===== config.mk =====
export PLATFORM = asap7
export DESIGN_NAME = vpu_sparse_feeder
export DESIGN_NICKNAME = d
export VERILOG_FILES = /design/src/rtl/vpu_sparse_feeder.sv
export SDC_FILE = /design/constraint.sdc
export NUM_CORES = 1
export LEC_CHECK = 0
export BUFFER_PORTS_ARGS = -buffer_cell BUFx2_ASAP7_75t_R
export CORE_ASPECT_RATIO = 1.75
export CORE_MARGIN = 1.2
export CORE_UTILIZATION = 49
export CORNER = BC
export CTS_CLUSTER_SIZE = 24
export DETAILED_ROUTE_END_ITERATION = 6
export PLACE_DENSITY = 0.78
export SYNTH_ARGS = -nofsm -noshare
export SYNTH_HDL_FRONTEND = slang
export SYNTH_SLANG_ARGS = --single-unit
export TNS_END_PERCENT = 10

===== constraint.sdc =====
# times in ps, capacitances in fF
create_clock -name clk -period 180 [get_ports clk]
set_input_delay 9 -clock clk [delete_from_list [all_inputs] [get_ports clk]]
set_output_delay 9 -clock clk [all_outputs]
set_load 0.5 [all_outputs]

===== src/rtl/vpu_sparse_feeder.sv =====
// vpu_sparse_feeder: accepts a dense job, streams its non-zero-weight lanes into the VPU and returns the result
module vpu_sparse_feeder #(
  parameter int NUM_DGS = 4,
  parameter int DATA_WIDTH = 8,
  parameter int ACCUM_WIDTH = 48,
  parameter int SPARSE_INDEX_WIDTH = 4,
  parameter int TIMEOUT_CYCLES = 1024
) (
  input  logic                          clk,
  input  logic                          rst_n,
  input  logic                          in_valid,
  output logic                          in_ready,
  input  logic [NUM_DGS*DATA_WIDTH-1:0] in_act,
  input  logic [NUM_DGS*DATA_WIDTH-1:0] in_wgt,
  output logic                          vpu_start,
  output logic                          vpu_beat,
  output logic [DATA_WIDTH-1:0]         vpu_activation,
  output logic [DATA_WIDTH-1:0]         vpu_weight,
  output logic [SPARSE_INDEX_WIDTH-1:0] vpu_sparse_index,
  input  logic                          vpu_done,
  input  logic [ACCUM_WIDTH-1:0]        vpu_result,
  output logic                          out_valid,
  input  logic                          out_ready,
  output logic [ACCUM_WIDTH-1:0]        out_data,
  output logic                          out_err,
  output logic                          busy
);
  localparam int IW = NUM_DGS > 1 ? $clog2(NUM_DGS) : 1;
  localparam int CW = $clog2(TIMEOUT_CYCLES) + 1;
  typedef enum logic [1:0] {IDLE, STREAM, WAIT_DONE, RESULT} state_t;
  state_t state, state_nxt;
  logic [NUM_DGS*DATA_WIDTH-1:0] act, wgt;
  logic [NUM_DGS-1:0] mask, in_mask;
  logic [IW-1:0] idx, nxt_idx, in_idx;
  logic nxt_found, first, timeout, accept;
  logic [CW-1:0] cnt;
  assign accept = state == IDLE && in_valid;
  assign timeout = cnt == CW'(TIMEOUT_CYCLES - 1);
  // zero-weight mask of the offered job and the lane searches (lowest candidate wins)
  always_comb begin
    in_mask = '0;
    in_idx = '0;
    nxt_idx = '0;
    nxt_found = 1'b0;
    for (int i = 0; i < NUM_DGS; i++) in_mask[i] = in_wgt[i*DATA_WIDTH +: DATA_WIDTH] == '0;
    for (int i = NUM_DGS - 1; i >= 0; i--) begin
      if (!in_mask[i]) in_idx = IW'(i);
      if (i > int'(idx) && !mask[i]) begin
        nxt_idx = IW'(i);
        nxt_found = 1'b1;
      end
    end
  end
  // state register
  always_ff @(posedge clk or negedge rst_n)
    if (!rst_n) state <= IDLE;
    else state <= state_nxt;
  // next-state decode
  always_comb begin
    state_nxt = state;
    case (state)
      IDLE:      if (in_valid) state_nxt = &in_mask ? RESULT : STREAM;
      STREAM:    if (!nxt_found) state_nxt = WAIT_DONE;
      WAIT_DONE: if (vpu_done || timeout) state_nxt = RESULT;
      RESULT:    if (out_ready) state_nxt = IDLE;
      default:   state_nxt = IDLE;
    endcase
  end
  // job operands, lane pointer, timeout counter and result capture
  always_ff @(posedge clk or negedge rst_n)
    if (!rst_n) begin
      act <= '0;
      wgt <= '0;
      mask <= '0;
      idx <= '0;
      first <= 1'b0;
      cnt <= '0;
      out_data <= '0;
      out_err <= 1'b0;
    end else begin
      if (accept) begin
        act <= in_act;
        wgt <= in_wgt;
        mask <= in_mask;
        idx <= in_idx;
        first <= 1'b1;
        out_data <= '0;
        out_err <= 1'b0;
      end
      if (state == STREAM) begin
        idx <= nxt_idx;
        first <= 1'b0;
      end
      cnt <= state == WAIT_DONE ? cnt + 1'b1 : '0;
      if (state == WAIT_DONE && vpu_done) begin
        out_data <= vpu_result;
        out_err <= 1'b0;
      end else if (state == WAIT_DONE && timeout) begin
        out_data <= '0;
        out_err <= 1'b1;
      end
    end
  assign in_ready = state == IDLE;
  assign busy = state != IDLE;
  assign out_valid = state == RESULT;
  assign vpu_beat = state == STREAM;
  assign vpu_start = vpu_beat && first;
  assign vpu_activation = vpu_beat ? act[idx*DATA_WIDTH +: DATA_WIDTH] : '0;
  assign vpu_weight = vpu_beat ? wgt[idx*DATA_WIDTH +: DATA_WIDTH] : '0;
  assign vpu_sparse_index = (state == STREAM || state == WAIT_DONE) ? mask : '0;
endmodule

==> results of run 1 <==
-- cell type report --
type | instances | area share [%]
well taps | 132 | 2.45
clock buffers | 28 | 3.39
tie cells | 133 | 3.70
inverters | 92 | 2.59
multi-input cells | 349 | 22.3
clock inverters | 4 | 0.204
repair buffers | 675 | 33.4
flip-flops and latches | 133 | 32.0
-- power breakdown --
group	internal (µW)	total [µW]	leakage, µW	switching, µW
clock network	830	1290	0.00524	464
logic	1640	3060	0.0605	1420
registers	1700	1970	0.0147	266
-- worst register-to-register path: stages (launching register included) --
cell                     delay (ps)
DFFASRHQNx1_ASAP7_75t_R          42
OR5x1_ASAP7_75t_R                41
OR4x2_ASAP7_75t_R                34
OA21x2_ASAP7_75t_R               24
BUFx6f_ASAP7_75t_R               19
AO32x1_ASAP7_75t_R               33
-- through the flow --
step	total power [µW]	worst slack [ps]	util [%]
3_3_place_gp	4440	-8.64	64.1
5_1_grt	6470	-48.9	85.6
3_5_place_dp	4460	-10.0	64.1
4_1_cts	6030	-41.1	77.3
2_1_floorplan	3770	-29.5	-
6_report	6320	-41.2	85.6
-- state kept, by name (all words and copies together), names as in the netlist --
| register | count |
|---|---|
| act | 32 |
| first | 1 |
| idx | 2 |
| cnt | 11 |
| out_data | 48 |
| mask | 4 |
| out_err | 1 |
| wgt | 32 |
| state | 2 |
-- routing by layer --
layer  routed length (µm)  track usage [%]
M7                      0                0
M6                      0                0
M5                    118             3.50
M4                    433             3.67
M3                   1820             26.2
M2                    902             23.7
-- logic make-up after synthesis --
family | Yosys count | share of synthesized area, %
other | 1 | 0.0472
AO/OA/AOI/OAI | 185 | 21.2
AND/OR/NAND/NOR | 162 | 15.9
flip-flops | 133 | 54.4
XOR/XNOR | 2 | 0.346
buffers and inverters | 139 | 8.20
-- repair_timing --
action | 4_1_cts | 5_1_grt
setup endpoints to repair | 111 | 135
cloned | 2 | 0
pin swaps | 41 | 9
hold buffers | 225 | 201
endpoints found under the hold margin | 190 | 117
gates resized for setup | 41 | 5
setup buffers | 10 | 2
-- cell usage in the layout (no fill, tap or decap), types with 3 or more instances in the layout --
cell type	netlist	final
INVx1_ASAP7_75t_R	92	89
OR3x1_ASAP7_75t_R	4	4
NAND2x1_ASAP7_75t_R	42	41
TIEHIx1_ASAP7_75t_R	1	133
AND3x1_ASAP7_75t_R	12	11
OR5x1_ASAP7_75t_R	3	3
OR4x1_ASAP7_75t_R	9	9
OA21x2_ASAP7_75t_R	19	19
BUFx12_ASAP7_75t_R	0	6
NOR2x1_ASAP7_75t_R	45	43
AO21x1_ASAP7_75t_R	68	68
BUFx10_ASAP7_75t_R	0	17
OR2x2_ASAP7_75t_R	4	4
BUFx2_ASAP7_75t_R	45	596
DFFASRHQNx1_ASAP7_75t_R	133	133
OA211x2_ASAP7_75t_R	35	35
AND2x2_ASAP7_75t_R	36	35
AOI21x1_ASAP7_75t_R	3	3
BUFx3_ASAP7_75t_R	0	51
OAI21x1_ASAP7_75t_R	4	4
INVx2_ASAP7_75t_R	0	3
BUFx6f_ASAP7_75t_R	2	28
AO32x1_ASAP7_75t_R	50	50
INVx3_ASAP7_75t_R	0	3
-- worst max path at each step --
stage	slack (ps)	end
4_1_cts	-41	vpu_activation[1]
5_1_grt	-49	vpu_activation[4]
3_5_place_dp	-10	out_data[33]
6_report	-41	vpu_activation[4]
3_3_place_gp	-9	out_data[38]
2_1_floorplan	-30	out_data[38]
==> results.rst, run 1 <==
.. list-table::
   :header-rows: 1

   * - Metric
     - Value
   * - Slowest stage delay, CP
     - 47 ps
   * - Clock period minus worst slack
     - 221 ps
   * - Vias in the first global route
     - 8144
   * - Number of warnings printed during yosys synthesis
     - 1
   * - Sinks on Clock Net
     - 133
   * - Portion of the post-synthesis area used by sequential elements
     - 54.4%
   * - Ant diodes
     - 0
   * - Total wire length
     - 3280 µm
   * - Worst VDD drop
     - 0.0180 V
   * - Maximum number of pins on one net before global-route repair
     - 50
   * - Wire length of the first global-routing pass
     - 4040 µm
   * - Top Family by Delay on Critical Path
     - buffers and inverters
   * - Starting density of the core
     - 50.4%
   * - Clock latency on the worst-skew pair
     - 62 ps
   * - Tot GR Track Use
     - 11.8%
   * - Worst min-delay path class
     - input pin to flop
   * - Maximum clock rate
     - 4520 MHz
   * - Path length in cells of the critical path
     - 8
   * - Headroom to the max-slew limit
     - 63.9%
   * - Area share of the largest cell type after synthesis
     - 54.4%
   * - RD Place Congestion
     - 0.535
   * - Count of antenna-violating nets left after detailed routing
     - 0
   * - Total Neg Setup Slack
     - -1824 ps
   * - Count of distinct cell types in the synthesized netlist
     - 31
   * - Number of fill cells
     - 587
   * - Top fanout value on the critical path
     - 4
   * - Library cell with the highest instance count after synthesis
     - DFFASRHQNx1_ASAP7_75t_R
   * - Number of cells on the worst hold path
     - 6
   * - Y dimension of the die
     - 20.6 µm
   * - Reg-to-reg startpoint
     - cnt[0]
   * - NumNets Final
     - 1518
   * - Placement Rows
     - 66
   * - Share of final-layout standard cells stronger than drive strength 1
     - 57.8%
   * - Post-detailed-route wirelength per cell
     - 2.12 µm
   * - Crit path cell chain
     - INVx2, BUFx6f, NAND2x2, INVx2, BUFx6f, BUFx6f, OA21x2, BUFx3
   * - Placement-stage cell area
     - 118 µm²
   * - Count of buffer and inverter cells on the critical path
     - 6
   * - Failing checks
     - negative setup slack
   * - Per-cell via count in the routed design
     - 6.47
   * - Maximum clock insertion buffer count
     - 2
   * - Number of I/O pins
     - 191
   * - Leak Pwr
     - 0.0804 µW
   * - Dominant cell type by count on the critical path
     - BUFx6f_ASAP7_75t_R
   * - Die width
     - 12.8 µm
   * - Total via count after detailed routing
     - 10000
   * - Placed wire-length estimate after detailed placement
     - 1610 µm
   * - R2r endpoint
     - out_data[28]
   * - Sum of overflow across all layers after global routing
     - 0
   * - Ratio of total power to cell area
     - 40200 mW/mm²
   * - CTS Buf Count
     - 17
   * - Required time worst endpoint
     - 171 ps
   * - Number of cell instances on the worst register-to-register path
     - 5
   * - Most numerous cell types in the synthesized netlist
     - DFFASRHQNx1_ASAP7_75t_R, INVx1_ASAP7_75t_R, AO21x1_ASAP7_75t_R, AO32x1_ASAP7_75t_R
   * - Capture endpoint of the worst hold path
     - act[7]
   * - CTS clock-pin slew for the worst setup and hold paths
     - 13 ps
   * - Root buffer selected by CTS
     - BUFx4_ASAP7_75t_R
   * - Top cells by area in the synthesized netlist
     - DFFASRHQNx1_ASAP7_75t_R, AO21x1_ASAP7_75t_R, AO32x1_ASAP7_75t_R
   * - Number of standard cells in the layout, taps in and fillers out
     - 1546
   * - Critical Setup Path Class
     - flop to primary output
   * - Clock tree from TritonCTS
     - done
   * - Critical Path Start
     - state[0]
   * - Final Max Tran Viols
     - 0
   * - Synthesized instance count
     - 622
   * - Share of the cycle needed by the critical path after routing
     - 123%
   * - Summed area of non-filler cells in the final layout
     - 157 µm²
   * - Netlist area before placement
     - 92.7 µm²
   * - Register-to-register setup slack
     - -18 ps
   * - Area of all sequential standard cells
     - 50.4 µm²
   * - Setup slack of the critical path after layout
     - -41.2 ps
   * - Cell taking the most area after synthesis
     - DFFASRHQNx1_ASAP7_75t_R
   * - Total placed cells including tap cells
     - 1074
   * - Combined area of the multi-input logic cells
     - 35.0 µm²
   * - Launch instance of the worst min-delay path
     - in_act[7]
   * - Final setup violation count
     - 128
   * - Area enclosed by the die boundary
     - 264 µm²
   * - Hold WS
     - 6.99 ps
   * - Status
     - finished, violations left
   * - Dominant register cell in the synthesized netlist
     - DFFASRHQNx1_ASAP7_75t_R
   * - Count of final hold-check violations
     - 0
   * - Core area
     - 184 µm²
   * - Yosys reg bits
     - 133
   * - CTS H-tree depth
     - 4
   * - Final routed DRC violation total
     - 0
   * - Critical path capture point type
     - primary output
   * - Per-instance average area after synthesis
     - 0.149 µm²
   * - Count of TritonRoute iterations in the first routing pass
     - 4
   * - Initial detailed-routing violation count
     - 196
   * - Endpoint arrival time on the critical path
     - 212 ps
   * - Final clock skew
     - 3.71 ps
   * - CP Launch Type
     - flop
   * - Area growth from synthesis to layout
     - 69.7%
   * - Worst Tran Pin Value
     - 116 ps
   * - Cell with the largest stage delay on the worst path
     - DFFASRHQNx1_ASAP7_75t_R
   * - RSZ-0062 raised after global routing
     - yes
   * - Total of max-cap violations
     - 0
   * - Share of synthesized flip-flops with an asynchronous set or reset
     - 100%
   * - Number of port buffers
     - 190
Note: power is estimated with default switching activity, not from simulation.
==> run 2, diff against run 1 <==
--- a/config.mk
+++ b/config.mk
@@ -8,11 +8,10 @@
 export BUFFER_PORTS_ARGS = -buffer_cell BUFx2_ASAP7_75t_R
 export CORE_ASPECT_RATIO = 1.75
 export CORE_MARGIN = 1.2
-export CORE_UTILIZATION = 49
+export CORE_UTILIZATION = 28
 export CORNER = BC
 export CTS_CLUSTER_SIZE = 24
 export DETAILED_ROUTE_END_ITERATION = 6
-export PLACE_DENSITY = 0.78
 export SYNTH_ARGS = -nofsm -noshare
 export SYNTH_HDL_FRONTEND = slang
 export SYNTH_SLANG_ARGS = --single-unit
==> results.rst, run 2 (same netlist as run 1, synthesis figures left out) <==
.. list-table::
   :header-rows: 1

   * - Metric
     - Value
   * - Worst setup slack after placement
     - -18.8 ps (-8.78 ps)
   * - Final routed DRC violation total
     - 0 (unchanged)
   * - Leak Pwr
     - 0.0814 µW (+1.2%)
   * - Headroom to the max-slew limit
     - 66.6% (+2.7 points)
   * - Per-cell via count in the routed design
     - 5.76 (-11%)
   * - Maximum number of pins on one net before global-route repair
     - 50 (unchanged)
   * - Total wire length
     - 2880 µm (-12%)
   * - Wire length of the first global-routing pass
     - 4110 µm (+1.7%)
   * - Critical path capture point type
     - primary output
   * - Number of port buffers
     - 190 (unchanged)
   * - Final clock skew
     - 7.03 ps (+3.32 ps)
   * - Number of fill cells
     - 1517 (+160%)
   * - Failing checks
     - negative hold slack, negative setup slack
   * - Final Max Tran Viols
     - 0 (unchanged)
   * - Critical Setup Path Class
     - flop to primary output
   * - Placement Rows
     - 88 (+33%)
   * - Required time worst endpoint
     - 171 ps (about the same)
   * - Share of final-layout standard cells stronger than drive strength 1
     - 57.2% (-0.61 points)
   * - CTS clock-pin slew for the worst setup and hold paths
     - 10 ps (-3 ps)
   * - Sum of overflow across all layers after global routing
     - 0 (unchanged)
   * - Die width
     - 16.2 µm (+26%)
   * - Commonest cells after routing, fill and taps aside
     - BUFx2_ASAP7_75t_R, DFFASRHQNx1_ASAP7_75t_R, TIEHIx1_ASAP7_75t_R
   * - Starting density of the core
     - 28.6% (-22 points)
   * - Flip-flop count of the largest register, all copies and words added
     - 48 (unchanged)
   * - RSZ-0062 raised after global routing
     - yes
   * - Total of max-cap violations
     - 0 (unchanged)
   * - Clock period minus worst slack
     - 220 ps (-1.60 ps)
   * - Total via count after detailed routing
     - 9042 (-9.7%)
   * - CTS H-tree depth
     - 4 (unchanged)
   * - Maximum clock insertion buffer count
     - 2 (unchanged)
   * - Count of TritonRoute iterations in the first routing pass
     - 4 (unchanged)
   * - Worst min-delay path class
     - input pin to async pin
   * - Placed wire-length estimate after detailed placement
     - 1840 µm (+15%)
   * - Worst VDD drop
     - 0.0127 V (-30%)
   * - Top routing layer in use
     - M5
   * - Top Family by Delay on Critical Path
     - buffers and inverters
   * - Biggest register
     - out_data
   * - CP Launch Type
     - flop
   * - Worst Tran Pin Value
     - 107 ps (-8.52 ps)
   * - Largest registers ranked by flip-flop count
     - out_data x48, act x32, wgt x32
   * - Area growth from synthesis to layout
     - 71.3%
   * - Most common library cell in the layout ignoring fill and taps
     - BUFx2_ASAP7_75t_R
   * - Cell with the largest stage delay on the worst path
     - DFFASRHQNx1_ASAP7_75t_R
   * - M2 routed wirelength after detailed routing
     - 988 µm (+9.5%)
   * - RD Place Congestion
     - 0.541 (+1.2%)
   * - Count of final hold-check violations
     - 1 (+1)
   * - Core area
     - 325 µm² (+77%)
   * - Hold WS
     - -0.0967 ps (-7.09 ps)
   * - Vias in the first global route
     - 7905 (-2.9%)
   * - M4 wirelength from detailed routing
     - 239 µm (-45%)
   * - Area enclosed by the die boundary
     - 428 µm² (+62%)
   * - Summed area of non-filler cells in the final layout
     - 159 µm² (+0.95%)
   * - Count of antenna-violating nets left after detailed routing
     - 0 (unchanged)
   * - Share of the cycle needed by the critical path after routing
     - 122% (-0.89 points)
   * - NumNets Final
     - 1498 (-1.3%)
   * - Status
     - finished, violations left
   * - Ant diodes
     - 0 (unchanged)
   * - Clock tree from TritonCTS
     - done
   * - Tot GR Track Use
     - 7.58% (-4.2 points)
   * - Clock latency on the worst-skew pair
     - 59 ps (-3 ps)
   * - Maximum clock rate
     - 4550 MHz (+0.73%)
   * - Crit path cell chain
     - BUFx6f, BUFx4f, NAND2x1, OA211x2, OA21x2, BUFx2
   * - CTS Buf Count
     - 17 (unchanged)
   * - Ratio of total power to cell area
     - 41100 mW/mm² (+2.2%)
   * - Slowest stage delay, CP
     - 45 ps (-2 ps)
   * - Total Neg Setup Slack
     - -1201 ps (+622 ps)
   * - Count of buffer and inverter cells on the critical path
     - 3 (-3)
   * - Y dimension of the die
     - 26.5 µm (+29%)
   * - Endpoint arrival time on the critical path
     - 211 ps (-2 ps)
   * - Final setup violation count
     - 77 (-40%)
   * - End-of-flow core utilization
     - 48.9% (-37 points)
   * - Total length of routed M3 wires
     - 1530 µm (-16%)
   * - Post-detailed-route wirelength per cell
     - 1.83 µm (-13%)
   * - Sinks on Clock Net
     - 133 (unchanged)
   * - Top fanout value on the critical path
     - 7 (+3)
   * - Setup slack of the critical path after layout
     - -39.6 ps (+1.60 ps)
   * - Number of I/O pins
     - 191 (unchanged)
   * - Root buffer selected by CTS
     - BUFx8_ASAP7_75t_R
   * - Placement-stage cell area
     - 119 µm² (+1.3%)
   * - Initial detailed-routing violation count
     - 149 (-24%)
-- run 2: metal layers --
layer  global-route usage [%]  vias to the layer above
M1                          -                     3500
M2                       15.6                     4912
M3                       16.1                      536
M4                       2.19                       94
M5                       3.00                        0
M6                          0                        0
M7                          0                        -
-- run 2: report_power, final --
part	switching, µW	total, µW	leakage, µW	internal, µW
clock network	574	1560	0.00676	981
registers	234	1940	0.0147	1710
logic	1350	3030	0.0599	1670
-- run 2: final timing paths --
check                            from                end  slack [ps]  cells after the start
min in group clk           in_act[23]            act[23]         0.2                      5
hold / removal                  rst_n       out_data[23]        -0.1                      5
setup reg to reg               cnt[0]             cnt[9]         -19                      5
max in group asynchronous       rst_n             wgt[2]         127                      5
setup / recovery               idx[0]  vpu_activation[3]         -40                      6
hold reg to reg                 first              first          40                      1
-- run 2: area by class of cell --
cell class,count,area (µm²),share of cell area (%)
Tie cell,133,5.82,3.66
Clock inverter,12,1.33,0.835
Inverter,92,4.08,2.57
Clock buffer,20,5.89,3.71
Tap cell,176,5.13,3.23
Multi-Input combinational cell,349,35.0,22.0
Sequential cell,133,50.4,31.7
Timing Repair Buffer,655,51.1,32.2
-- run 2: per-stage QoR --
step	total power (µW)	instances
2_1_floorplan	3770	754
3_3_place_gp	4490	1126
3_5_place_dp	4510	1126
4_1_cts	6390	1403
5_1_grt	6750	1570
6_report	6520	1570
-- run 2: worst register-to-register path: cells and delay by family (launching register included) --
kind	cells	stage delay (ps)
AND/OR/NAND/NOR	3	95
buffers and inverters	1	19
XOR/XNOR	1	28
flip-flops	1	42
-- run 2: what timing repair did --
| action | CTS | global route |
|---|---|---|
| setup buffers | 8 | 1 |
| setup endpoints to repair | 96 | 122 |
| gates cloned | 2 | 3 |
| pin swaps | 49 | 14 |
| hold buffers | 235 | 163 |
| resized for setup | 40 | 20 |
| endpoints found under the hold margin | 162 | 109 |
==> run 3, diff against run 2 <==
--- a/config.mk
+++ b/config.mk
@@ -12,6 +12,7 @@
 export CORNER = BC
 export CTS_CLUSTER_SIZE = 24
 export DETAILED_ROUTE_END_ITERATION = 6
+export REMOVE_ABC_BUFFERS = 1
 export SYNTH_ARGS = -nofsm -noshare
 export SYNTH_HDL_FRONTEND = slang
 export SYNTH_SLANG_ARGS = --single-unit
==> constraint.sdc (replaced) <==
# times in ps, capacitances in fF
create_clock -name clk -period 280 [get_ports clk]
set_input_delay 14 -clock clk [delete_from_list [all_inputs] [get_ports clk]]
set_output_delay 14 -clock clk [all_outputs]
set_load 0.5 [all_outputs]
==> results.rst, run 3 (same netlist as run 1, synthesis figures left out) <==
.. list-table::
   :header-rows: 1

   * - Metric
     - Value
   * - Status
     - finished clean
   * - Summed area of non-filler cells in the final layout
     - 147 µm² (-7.6%)
   * - CTS Buf Count
     - 17 (unchanged)
   * - Endpoint arrival time on the critical path
     - 251 ps (+40 ps)
   * - Leak Pwr
     - 0.0702 µW (-14%)
   * - Maximum number of pins on one net before global-route repair
     - 68 (+36%)
   * - Sinks on Clock Net
     - 133 (unchanged)
   * - Die width
     - 16.2 µm (unchanged)
   * - Most common library cell in the layout ignoring fill and taps
     - BUFx2_ASAP7_75t_R
   * - CP Launch Type
     - flop
   * - Core area
     - 325 µm² (unchanged)
   * - Total wire length
     - 2610 µm (-9.4%)
   * - Share of the cycle needed by the critical path after routing
     - 94.5%
   * - Clock latency on the worst-skew pair
     - 60 ps (about the same)
   * - Count of antenna-violating nets left after detailed routing
     - 0 (unchanged)
   * - R2r endpoint
     - out_data[34]
   * - Count of final hold-check violations
     - 0 (-1)
   * - Flip-flop count of the largest register, all copies and words added
     - 48 (unchanged)
   * - Placed wire-length estimate after detailed placement
     - 1730 µm (-6.1%)
   * - Reg-to-reg startpoint
     - cnt[0]
   * - Vias in the first global route
     - 7652 (-3.2%)
   * - Y dimension of the die
     - 26.5 µm (unchanged)
   * - Total placed cells including tap cells
     - 1090 (-3.2%)
   * - Share of final-layout standard cells stronger than drive strength 1
     - 52.3% (-4.9 points)
   * - Starting density of the core
     - 28.6% (unchanged)
   * - Placement-stage cell area
     - 116 µm² (-3.2%)
   * - Placement Rows
     - 88 (unchanged)
   * - Area enclosed by the die boundary
     - 428 µm² (unchanged)
   * - Number of standard cells in the layout, taps in and fillers out
     - 1442 (-8.2%)
   * - Clock tree from TritonCTS
     - done
   * - NumNets Final
     - 1370 (-8.5%)
   * - Number of I/O pins
     - 191 (unchanged)
   * - Required time worst endpoint
     - 266 ps (+95 ps)
   * - Ant diodes
     - 0 (unchanged)
   * - Total via count after detailed routing
     - 8409 (-7.0%)
   * - Launch instance of the worst min-delay path
     - in_wgt[26]
   * - Final Max Tran Viols
     - 0 (unchanged)
   * - Commonest cells after routing, fill and taps aside
     - BUFx2_ASAP7_75t_R, DFFASRHQNx1_ASAP7_75t_R, TIEHIx1_ASAP7_75t_R
   * - Maximum clock insertion buffer count
     - 2 (unchanged)
   * - Headroom to the max-slew limit
     - 62.6% (-4.0 points)
   * - Initial detailed-routing violation count
     - 164 (+10%)
   * - Worst Tran Pin Value
     - 120 ps (+12.8 ps)
   * - Maximum clock rate
     - 3780 MHz
   * - RSZ-0062 raised after global routing
     - no
   * - CTS clock-pin slew for the worst setup and hold paths
     - 12 ps (+2 ps)
   * - Number of port buffers
     - 190 (unchanged)
   * - Biggest register
     - out_data
   * - Critical path capture point type
     - primary output
   * - Critical Setup Path Class
     - flop to primary output
   * - Area growth from synthesis to layout
     - 58.3%
   * - Per-cell via count in the routed design
     - 5.83 (+1.3%)
   * - Wire length of the first global-routing pass
     - 3970 µm (-3.4%)
   * - Largest registers ranked by flip-flop count
     - out_data x48, act x32, wgt x32
   * - RD Place Congestion
     - 0.532 (-1.7%)
   * - Worst VDD drop
     - 0.00676 V (-47%)
   * - Count of TritonRoute iterations in the first routing pass
     - 4 (unchanged)
   * - Hold WS
     - 2.17 ps (+2.27 ps)
   * - Tot GR Track Use
     - 7.36% (-0.22 points)
   * - Final setup violation count
     - 0 (-100%)
   * - Post-detailed-route wirelength per cell
     - 1.81 µm (-1.4%)
   * - Root buffer selected by CTS
     - BUFx8_ASAP7_75t_R
   * - Worst min-delay path class
     - input pin to flop
   * - Final routed DRC violation total
     - 0 (unchanged)
   * - Number of cell instances on the worst register-to-register path
     - 6 (+1)
   * - Sum of overflow across all layers after global routing
     - 0 (unchanged)
   * - Number of fill cells
     - 1661 (+9.5%)
   * - CTS H-tree depth
     - 4 (unchanged)
   * - Register-to-register setup slack
     - 24 ps (+43 ps)
   * - Clock period minus worst slack
     - 265 ps
   * - Number of cells on the worst hold path
     - 5
   * - Ratio of total power to cell area
     - 28100 mW/mm² (-32%)
   * - Capture endpoint of the worst hold path
     - wgt[26]
   * - Final clock skew
     - 5.13 ps (-1.90 ps)
   * - Total of max-cap violations
     - 0 (unchanged)
   * - Top fanout value on the critical path
     - 48 (+41)
==> run 3: changes by cell type in the layout (fill, tap and decap cells not counted), moves of 3 or more <==
cell | before | now
BUFx12f_ASAP7_75t_R | 3 | 0
BUFx6f_ASAP7_75t_R | 27 | 4
CKINVDCx5p33_ASAP7_75t_R | 1 | 4
INVx1_ASAP7_75t_R | 89 | 92
BUFx3_ASAP7_75t_R | 41 | 17
BUFx2_ASAP7_75t_R | 578 | 506
BUFx4f_ASAP7_75t_R | 4 | 0
==> run 3: final cells by class <==
| cell class | count | area, µm² | area share, % |
|---|---|---|---|
| repair buffers | 527 | 39.0 | 26.5 |
| tie cells | 133 | 5.82 | 3.96 |
| flip-flops and latches | 133 | 50.4 | 34.4 |
| multi-input cells | 349 | 34.6 | 23.6 |
| clock buffers | 18 | 5.54 | 3.78 |
| clock inverters | 14 | 2.22 | 1.51 |
| inverters | 92 | 4.02 | 2.74 |
| well taps | 176 | 5.13 | 3.50 |
==> run 3: how the worst max path moves through the flow <==
stage,start,endpoint
2_1_floorplan,state[0],act[10]
3_3_place_gp,cnt[0],out_data[27]
3_5_place_dp,cnt[0],out_data[27]
4_1_cts,state[0],vpu_activation[5]
5_1_grt,state[0],vpu_activation[2]
6_report,idx[0],vpu_activation[5]
==> run 3: worst max-delay path, stage by stage (launching register included) <==
cell                     delay, ps
DFFASRHQNx1_ASAP7_75t_R         62
BUFx6f_ASAP7_75t_R              32
OA211x2_ASAP7_75t_R             41
OA21x2_ASAP7_75t_R              18
BUFx2_ASAP7_75t_R               13
==> run 3: layer usage <==
metal | GRT usage, % | routed length [µm]
M2 | 15.9 | 966
M3 | 13.9 | 1240
M4 | 3.94 | 320
M5 | 2.58 | 85
M6 | 0 | 0
M7 | 0 | 0
==> run 3: power by group <==
group	internal [µW]	leakage, µW	switching (µW)
Sequential	1100	0.0147	169
Combinational	1040	0.0488	827
Clock	604	0.00669	392
Total	2740	0.0702	1390
==> run 3: repair_timing <==
| item | 4_1_cts | 5_1_grt |
|---|---|---|
| resized for setup | 0 | 0 |
| hold buffers | 226 | 91 |
| hold endpoints to repair | 144 | 45 |
| endpoints found under the setup margin | 0 | 12 |
| setup buffers | 0 | 3 |
==> run 3: through the flow <==
stage          setup TNS (ps)  util (%)  setup WS (ps)  total power (µW)
6_report                    0      45.2           15.4              4130
5_1_grt                     0      45.2           3.09              4290
4_1_cts                     0      43.1           2.64              4080
3_5_place_dp                0      35.6           41.6              2800
3_3_place_gp                0      35.6           44.3              2790
2_1_floorplan           -7220         -          -93.5              2400
